===== src/rtl/shuffle_select_if.sv =====
// Pick-request / pick-result bundle between the shuffle picker and its surroundings.
// The master side supplies LFSR words and requests; the slave side returns picks.
interface shuffle_select_if #(
    parameter int RAND_W = 14,
    parameter int IDX_W  = 6
);
    logic [RAND_W-1:0] rand_in;
    logic [IDX_W-1:0]  num_tracks;
    logic              req;
    logic              busy;
    logic [IDX_W-1:0]  idx;
    logic              idx_valid;
    logic              idx_ack;
    logic              err;

    modport master (
        output rand_in, num_tracks, req, idx_ack,
        input  busy, idx, idx_valid, err
    );

    modport slave (
        input  rand_in, num_tracks, req, idx_ack,
        output busy, idx, idx_valid, err
    );
endinterface


===== src/rtl/shuffle_select.sv =====
// Shuffle track picker: mask-and-reject sampling of LFSR words into [0, num_tracks-1],
// optional no-immediate-repeat rule, bounded retries with a deterministic fallback.
module shuffle_select #(
    parameter int RAND_W    = 14,
    parameter int IDX_W     = 6,
    parameter int MAX_TRIES = 16,
    parameter int NO_REPEAT = 1
) (
    input logic              FPGA_CLK1_50,
    input logic              rst_n,
    shuffle_select_if.slave  bus
);
    localparam int CNT_W = $clog2(MAX_TRIES);
    localparam logic [CNT_W-1:0] LAST_TRY = CNT_W'(MAX_TRIES - 1);

    if (RAND_W < IDX_W || MAX_TRIES < 2) begin : g_bad_params
        $error("shuffle_select: RAND_W must be >= IDX_W and MAX_TRIES >= 2");
    end

    typedef enum logic [1:0] {
        IDLE = 2'd0,
        DRAW = 2'd1,
        HOLD = 2'd2
    } state_t;

    state_t           state;
    logic [IDX_W-1:0] n_lat;
    logic [IDX_W-1:0] mask;
    logic [CNT_W-1:0] try_cnt;
    logic [IDX_W-1:0] last;
    logic             has_last;
    logic [IDX_W-1:0] idx_q;
    logic             idx_valid_q;
    logic             busy_q;
    logic             err_q;

    logic [IDX_W-1:0] n_minus1;
    logic [IDX_W-1:0] mask_next;
    logic [IDX_W-1:0] cand;
    logic             cand_ok;
    logic [IDX_W:0]   last_inc;
    logic [IDX_W-1:0] fallback;
    logic [IDX_W-1:0] pick;

    // Smearing n-1 rightwards yields the smallest all-ones mask covering every legal index.
    // NOTE: every always_comb output gets a default first so no path can infer a latch.
    always_comb begin
        n_minus1  = bus.num_tracks - IDX_W'(1);
        mask_next = n_minus1;
        for (int i = 1; i < IDX_W; i++) begin
            mask_next = mask_next | (n_minus1 >> i);
        end
    end

    always_comb begin
        cand     = bus.rand_in[IDX_W-1:0] & mask;
        cand_ok  = (cand < n_lat) &&
                   ((NO_REPEAT == 0) || (n_lat == IDX_W'(1)) || !has_last || (cand != last));
        // Widened increment so last+1 cannot wrap before the range test against n_lat.
        last_inc = has_last ? ({1'b0, last} + (IDX_W + 1)'(1)) : '0;
        fallback = (last_inc >= {1'b0, n_lat}) ? '0 : last_inc[IDX_W-1:0];
        pick     = cand_ok ? cand : fallback;
    end

    // NOTE: state registers use non-blocking assignments so every flop sees pre-edge values.
    always_ff @(posedge FPGA_CLK1_50 or negedge rst_n) begin
        if (!rst_n) begin
            state       <= IDLE;
            n_lat       <= '0;
            mask        <= '0;
            try_cnt     <= '0;
            last        <= '0;
            has_last    <= 1'b0;
            idx_q       <= '0;
            idx_valid_q <= 1'b0;
            busy_q      <= 1'b0;
            err_q       <= 1'b0;
        end else begin
            err_q <= 1'b0;
            case (state)
                IDLE: begin
                    if (bus.req) begin
                        if (bus.num_tracks != '0) begin
                            n_lat   <= bus.num_tracks;
                            mask    <= mask_next;
                            try_cnt <= '0;
                            busy_q  <= 1'b1;
                            state   <= DRAW;
                        end else begin
                            err_q <= 1'b1;
                        end
                    end
                end
                DRAW: begin
                    // The last permitted reject takes the fallback instead of drawing again.
                    if (cand_ok || try_cnt == LAST_TRY) begin
                        idx_q       <= pick;
                        last        <= pick;
                        has_last    <= 1'b1;
                        idx_valid_q <= 1'b1;
                        state       <= HOLD;
                    end else begin
                        try_cnt <= try_cnt + CNT_W'(1);
                    end
                end
                HOLD: begin
                    if (bus.idx_ack) begin
                        idx_valid_q <= 1'b0;
                        busy_q      <= 1'b0;
                        state       <= IDLE;
                    end
                end
                default: state <= IDLE;
            endcase
        end
    end

    assign bus.idx       = idx_q;
    assign bus.idx_valid = idx_valid_q;
    assign bus.busy      = busy_q;
    assign bus.err       = err_q;
endmodule


===== src/flat_wrapper.sv =====
// flat-port wrapper written by rule: the top's interface ports become plain ports
module shuffle_select_flat 
#(
    parameter int RAND_W    = 14,
    parameter int IDX_W     = 6,
    parameter int MAX_TRIES = 16,
    parameter int NO_REPEAT = 1
)
  (FPGA_CLK1_50, rst_n, bus_rand_in, bus_num_tracks, bus_req, bus_idx_ack, bus_busy, bus_idx, bus_idx_valid, bus_err);
  shuffle_select_if #(.RAND_W(RAND_W), .IDX_W(IDX_W)) bus_i ();
  input logic FPGA_CLK1_50;
  input logic rst_n;
  input wire logic [$bits(bus_i.rand_in)-1:0] bus_rand_in;
  input wire logic [$bits(bus_i.num_tracks)-1:0] bus_num_tracks;
  input wire logic [$bits(bus_i.req)-1:0] bus_req;
  input wire logic [$bits(bus_i.idx_ack)-1:0] bus_idx_ack;
  output wire logic [$bits(bus_i.busy)-1:0] bus_busy;
  output wire logic [$bits(bus_i.idx)-1:0] bus_idx;
  output wire logic [$bits(bus_i.idx_valid)-1:0] bus_idx_valid;
  output wire logic [$bits(bus_i.err)-1:0] bus_err;
  assign bus_i.rand_in = bus_rand_in;
  assign bus_i.num_tracks = bus_num_tracks;
  assign bus_i.req = bus_req;
  assign bus_i.idx_ack = bus_idx_ack;
  assign bus_busy = bus_i.busy;
  assign bus_idx = bus_i.idx;
  assign bus_idx_valid = bus_i.idx_valid;
  assign bus_err = bus_i.err;
  shuffle_select #(.RAND_W(RAND_W), .IDX_W(IDX_W), .MAX_TRIES(MAX_TRIES), .NO_REPEAT(NO_REPEAT)) u_core (.FPGA_CLK1_50(FPGA_CLK1_50), .rst_n(rst_n), .bus(bus_i));
endmodule

===== config.mk =====
export PLATFORM = ihp-sg13g2
export DESIGN_NAME = shuffle_select_flat
export DESIGN_NICKNAME = d
export VERILOG_FILES = /design/src/rtl/shuffle_select_if.sv /design/src/rtl/shuffle_select.sv /design/src/flat_wrapper.sv
export SDC_FILE = /design/constraint.sdc
export NUM_CORES = 1
export LEC_CHECK = 0
export ABC_AREA = 0
export BUFFER_PORTS_ARGS = -buffer_cell sg13g2_buf_2
export CAP_MARGIN = 25
export CORE_MARGIN = 35
export CORE_UTILIZATION = 32
export CTS_BUF_LIST = sg13g2_buf_4
export DETAILED_ROUTE_END_ITERATION = 16
export SKIP_LAST_GASP = 1
export SLEW_MARGIN = 10
export SYNTH_ARGS = -nofsm -noshare
export SYNTH_HDL_FRONTEND = slang
export SYNTH_SLANG_ARGS = --single-unit
export TNS_END_PERCENT = 20

===== constraint.sdc =====
create_clock -name FPGA_CLK1_50 -period 1.7 [get_ports FPGA_CLK1_50]
set_clock_uncertainty 0.2 [all_clocks]
set_input_delay 0.255 -clock FPGA_CLK1_50 [delete_from_list [all_inputs] [get_ports FPGA_CLK1_50]]
set_output_delay 0.255 -clock FPGA_CLK1_50 [all_outputs]
set_load 0.02 [all_outputs]

==> impl_metrics.csv, run 1 <==
group,metric,value,unit
worst_setup_path,path_max_fanout,4,
routing,antenna_left,0,
global_routing,gr-total-overflow,0,
pwr,power_density,812,mW/mm²
global_routing,antenna_found_initial,0,
worst_setup_path,critPathLaunchType,"flip-flop",
clocking,clock-root-buffer,"buf_4",
hold_path,hp-class,"input port to flip-flop",
timing,setup_viol,0,
logic_synthesis,synth_area_leaders,"dfrbpq_1, nand2_1, xnor2_1, a21oi_1, a22oi_1",
clocking,cts_made_buffers,5,
floorplanning,die_w,172,µm
routing,dr_wl_metal3,3010,µm
pwr,pwr-share-seq,40.4,%
logic_synthesis,yosys.area_share.xor_xnor,5.71,%
global_routing,grt_pass1_wl,11200,µm
logic_synthesis,ys_top_cells_by_count,"dfrbpq_1, nand2_1, inv_1, a21oi_1, nor2_1",
worst_setup_path,worstPathRequired,1.59,ns
flow_run,cap_violations,0,
pwr,pwr-share-comb,52.2,%
pwr,vdd_drop_max,8.23,mV
timing,worst_pin_slew,0.302,ns
floorplanning,die_h,172,µm
final_layout,nFillCells,649,
routing,drt-metal2-wl,3900,µm
placed_design,post-place-ws,-0.191,ns
final_layout,diodes,0,
routing,drtIter0Drc,121,
placed_design,dp_hpwl,5860,µm
timing,fmax,603,MHz
routing,wl_metal4,202,µm
timing,slew_headroom,87.9,%
pwr,power.switching,1180,µW
timing,hold_slack,0.0166,ns
floorplanning,tap_cells,0,
timing,hold_viol_final,0,
pwr,p_int,2160,µW
clocking,clkSlewWorstSetupHoldPaths,0.05,ns
worst_setup_path,crit_arrival,1.55,ns
pwr,p_clk_share,7.4,%
timing,drv_slew,0,
global_routing,globalRouteTotalUtil,3.28,%
logic_synthesis,synth_cell_type_count,28,
timing,min_period,1.66,ns
routing,via_per_inst,5.75,
logic_synthesis,ys_ff_latch,28,
final_layout,layout.nets,344,
logic_synthesis,synth_flop_cell,"dfrbpq_1",
clocking,htree_levels,2,
final_layout,drive_gt1_share,16.7,%
logic_synthesis,synth_comb_area_leader,"simple AND/OR/NAND/NOR gates",
logic_synthesis,yosysTopAreaCell,"dfrbpq_1",
timing,drv_fanout,0,
worst_setup_path,crit_type,"flip-flop to flip-flop",
outcome,status,"finished, final reports clean",
placed_design,io_buffers,24,
timing,setup_ws,0.0413,ns
logic_synthesis,ys_seq_area_share,41.5,%
global_routing,grt_max_degree,9,
timing,rsz0062_at_grt,"true",
global_routing,grt_pass1_vias,1875,
logic_synthesis,muxShareOfSynthArea,3.84,%
logic_synthesis,synthesis.nets,253,
floorplanning,boundaryPins,33,
placed_design,place_congestion,0.488,
clocking,clk_latency,0.20,ns
clocking,cts_tree,"done",
pwr,switching_share,35.3,%
logic_synthesis,synth_area_per_cell,14.4,µm²
routing,drtPass1Iterations,4,
floorplanning,die_area,0.0295,mm²
floorplanning,start_util,33.2,%
logic_synthesis,synth_simple_gate_area_share,27.0,%
logic_synthesis,yosysTopAreaCellShare,41.5,%
routing,wire_per_inst,22.4,µm
worst_setup_path,setup.worst_path.end_class,"flip-flop",
logic_synthesis,yosys_warnings,1,
floorplanning,fp-row-count,26,
timing,fin_crit_sh,97.6,%
routing,drc,0,
clocking,cts.sinks,28,
logic_synthesis,synth_cells,229,
logic_synthesis,netlist_area,0.00331,mm²
final_layout,syn_to_final_growth,24.1,%
routing,wl,7110,µm
pwr,p_leak,0.381,µW
clocking,cts_max_path_buffers,2,
floorplanning,core-area,0.00995,mm²
routing,vias,1827,
logic_synthesis,synth_compound_area_share,15.6,%
[metrics by stage]
stage | cells | power (µW) | TNS, ns | utilization, % | cell area, µm²
5_1_grt | 318 | 3570 | -0.467 | 41.2 | 4100
2_1_floorplan | 229 | 2440 | 0 | - | 3310
3_3_place_gp | 304 | 2920 | -1.29 | 38.8 | 3860
6_report | 318 | 3330 | 0 | 41.2 | 4100
3_5_place_dp | 304 | 2950 | -1.57 | 38.8 | 3860
4_1_cts | 313 | 3230 | -0.00477 | 39.9 | 3970
[logic make-up after synthesis]
group | after synthesis
xor gates and xnor gates | 13
DFF | 28
and+or+nand+nor | 102
muxes | 7
AOI/OAI and AO/OA | 50
buffers and inverters | 29
[routing by layer]
layer	global-route usage [%]	part of all wire [%]	up-vias
Metal1	-	-	993
Metal4	0	2.8	0
Metal5	0	0	-
Metal2	8.22	55	797
Metal3	5.23	42	37
[placed cells by master, fill, tap and decap left out, drive strengths merged, types with 7 or more instances in the layout]
cell / instances
o21ai: 11
inv: 23
xnor2: 12
nand2b: 11
nor2: 17
a21oi: 17
dfrbpq: 28
nor3: 11
nand2: 28
a22oi: 14
buf: 94
mux2: 7
[sequential cells by signal, summed over array words and instances (netlist names)]
register,flops
u_core.bus.idx_valid,1
u_core.n_lat,6
u_core.last,6
u_core.bus.busy,1
u_core.try_cnt,4
u_core.state,2
u_core.bus.err,1
u_core.has_last,1
u_core.mask,6
[worst paths after layout]
kind | slack, ns | cells after the start | from | end
setup reg to reg | 0.04 | 12 | u_core.n_lat[3] | u_core.try_cnt[1]
hold reg to reg | 0.10 | 2 | u_core.mask[5] | u_core.mask[5]
max in group asynchronous | 0.89 | 2 | rst_n | u_core.try_cnt[2]
setup / recovery | 0.04 | 12 | u_core.n_lat[3] | u_core.try_cnt[1]
min in group asynchronous | 0.10 | 1 | rst_n | u_core.try_cnt[1]
hold / removal | 0.02 | 2 | bus_num_tracks[5] | u_core.bus.err
[layout make-up]
| class | instances | area [µm²] | share of cell area, % |
|---|---|---|---|
| timing repair buffer | 90 | 737 | 17.9 |
| sequential | 28 | 1380 | 33.6 |
| clock buffer | 5 | 72.6 | 1.77 |
| multi-input combinational | 172 | 1790 | 43.6 |
| inverter | 23 | 125 | 3.05 |
[power by group through the flow]
| stage | Combinational (µW) | Sequential [µW] | Clock (µW) |
|---|---|---|---|
| 6_report | 1740 | 1350 | 247 |
| 5_1_grt | 1930 | 1370 | 273 |
| 4_1_cts | 1640 | 1340 | 251 |
| 3_5_place_dp | 1600 | 1350 | 0 |
| 3_3_place_gp | 1580 | 1340 | 0 |
| 2_1_floorplan | 1030 | 1410 | 0 |
[critical path, cell delays in order, from the launching register on]
cell and delay (ns):
dfrbpq_1 0.20, buf_1 0.08, nand3b_1 0.09, nand2_1 0.08
nor3_2 0.10, nor3_2 0.06, a221oi_1 0.14, buf_1 0.12
buf_2 0.09, buf_1 0.08, a21oi_1 0.07, mux2_1 0.14
a21o_1 0.11
[timing repair]
action                                  4_1_cts  5_1_grt
hold buffers                                  1        0
endpoints found under the setup margin        9       12
pin swaps                                     1       12
cloned                                        0        0
resized for setup                             0       19
setup buffers                                 3        5
hold endpoints to repair                      1        0
Note: power is estimated with default switching activity, not from simulation.
==> run 2: changes to the inputs <==
- SKIP_CTS_REPAIR_TIMING: not set -> 1
- clock period: 1.7 -> 1.44 ns (I/O delays scaled with it)
==> impl_metrics.csv, run 2 (synthesis results as in run 1) <==
group,metric,value,unit
outcome,status,"finished with violations",
outcome,violations,"setup timing",
routing,drtPass1Iterations,4,
floorplanning,die_h,172,µm
clocking,cts.sinks,28,
timing,min_period,1.71,ns
worst_setup_path,path_max_fanout,8,
final_layout,layout_common_cells,"buf_1, buf_2, nand2_1",
routing,via_per_inst,5.52,
pwr,power_density,932,mW/mm²
placed_design,placed_cell_area,0.00411,mm²
worst_setup_path,crit_type,"flip-flop to flip-flop",
worst_setup_path,regToRegSetupSlack,-0.27,ns
routing,wire_per_inst,21.4,µm
worst_setup_path,cp_num_buf_inv,3,
worst_setup_path,crit_chain,"and2_2 > xnor2_1 > nand4_1 > nor4_1 > a221oi_1 > buf_2 > o21ai_1 > buf_2 > buf_2 > a22oi_1",
hold_path,hp-class,"input port to flip-flop",
floorplanning,start_util,33.2,%
timing,slew_headroom,90.6,%
global_routing,grt_max_degree,9,
routing,drc,0,
floorplanning,core-area,0.00995,mm²
global_routing,gr-total-overflow,0,
routing,vias,1915,
floorplanning,fp-row-count,26,
clocking,cts_made_buffers,5,
clocking,clock-root-buffer,"buf_4",
worst_setup_path,crit_arrival,1.59,ns
timing,hold_viol_final,0,
floorplanning,boundaryPins,33,
worst_setup_path,cp.depth,10,
routing,drtIter0Drc,116,
worst_setup_path,crit_path_frequent_cell,"buf_2",
placed_design,place_congestion,0.482,
timing,fmax,584,MHz
timing,rsz0062_at_grt,"true",
final_layout,reg_top3,"u_core.last (6), u_core.mask (6), u_core.n_lat (6)",
global_routing,antenna_found_initial,0,
timing,fin_setup_tns,-3.02,ns
final_layout,syn_to_final_growth,29.4,%
global_routing,globalRouteTotalUtil,3.43,%
timing,setup_ws,-0.271,ns
final_layout,finish.utilization,43.0,%
clocking,clkSlewWorstSetupHoldPaths,0.05,ns
global_routing,grt_pass1_vias,1973,
global_routing,grt_pass1_wl,11600,µm
routing,antenna_left,0,
clocking,cts_max_path_buffers,2,
clocking,cts_tree,"done",
floorplanning,die_w,172,µm
floorplanning,tap_cells,0,
timing,drv_fanout,0,
worst_setup_path,r2r_cells,10,
routing,wl,7440,µm
floorplanning,die_area,0.0295,mm²
placed_design,dp_hpwl,6130,µm
timing,setup_viol,14,
worst_setup_path,critPathSlowestCell,"dfrbpq_2",
worst_setup_path,crit_family,"buffers and inverters",
placed_design,io_buffers,24,
pwr,vdd_drop_max,7.31,mV
final_layout,final_area,0.00428,mm²
timing,drv_slew,0,
timing,worst_pin_slew,0.235,ns
worst_setup_path,critPathLaunchType,"flip-flop",
clocking,htree_levels,2,
worst_setup_path,worstPathRequired,1.32,ns
worst_setup_path,setup.worst_path.end_class,"flip-flop",
pwr,p_leak,0.364,µW
final_layout,diodes,0,
clocking,clk_latency,0.20,ns
worst_setup_path,slowest_delay,0.20,ns
final_layout,layout_commonest_cell,"buf_1",
flow_run,cap_violations,0,
pwr,total_power,3990,µW
final_layout,layout.nets,370,
hold_path,hold_depth,3,
final_layout,drive_gt1_share,14.7,%
timing,fin_crit_sh,119,%
run 2: cell types whose count changed in the layout (fill, tap and decap cells not counted), sizes merged:
cell,delta
dlygate4sd3,+2
inv,+3
buf,+24
run 2: worst paths after layout:
path	startpoint	endpoint
min in group asynchronous	rst_n	u_core.try_cnt[3]
hold reg to reg	u_core.try_cnt[3]	u_core.try_cnt[3]
hold / removal	bus_num_tracks[4]	u_core.n_lat[4]
setup / recovery	u_core.mask[0]	u_core.last[3]
setup reg to reg	u_core.mask[0]	u_core.last[3]
max in group asynchronous	rst_n	u_core.n_lat[0]
run 2: cell type report:
type | count | area (µm²)
Clock inverter | 3 | 16.3
Sequential cell | 28 | 1380
Clock buffer | 5 | 72.6
Timing Repair Buffer | 116 | 943
Fill cell | 666 | 5670
Inverter | 23 | 127
Multi-Input combinational cell | 172 | 1740
run 2: metrics by stage:
stage               hold slack [ns]  instances  worst slack [ns]
detailed placement           0.0929        333            -0.332
CTS                         -0.0472        341            -0.321
global placement             0.0938        333            -0.218
floorplan                    0.0627        229           -0.0496
global route                0.00168        347            -0.328
finish                      0.00699        347            -0.271
run 2: where the power goes:
group	internal (µW)	switching [µW]
Clock	135	174
Sequential	1460	166
Combinational	989	1070
run 2: worst register-to-register path: cells and delay by family (launching register included):
kind / cells / stage delay (ns)
flops: 1 / 0.20
simple gates: 3 / 0.37
xor+xnor: 1 / 0.11
buf+inv: 3 / 0.39
compound gates: 3 / 0.31
run 2: routing by layer:
layer   track usage, %  wire (µm)
Metal4               0        260
Metal5               0          0
Metal3            5.12       2980
Metal2            9.03       4200
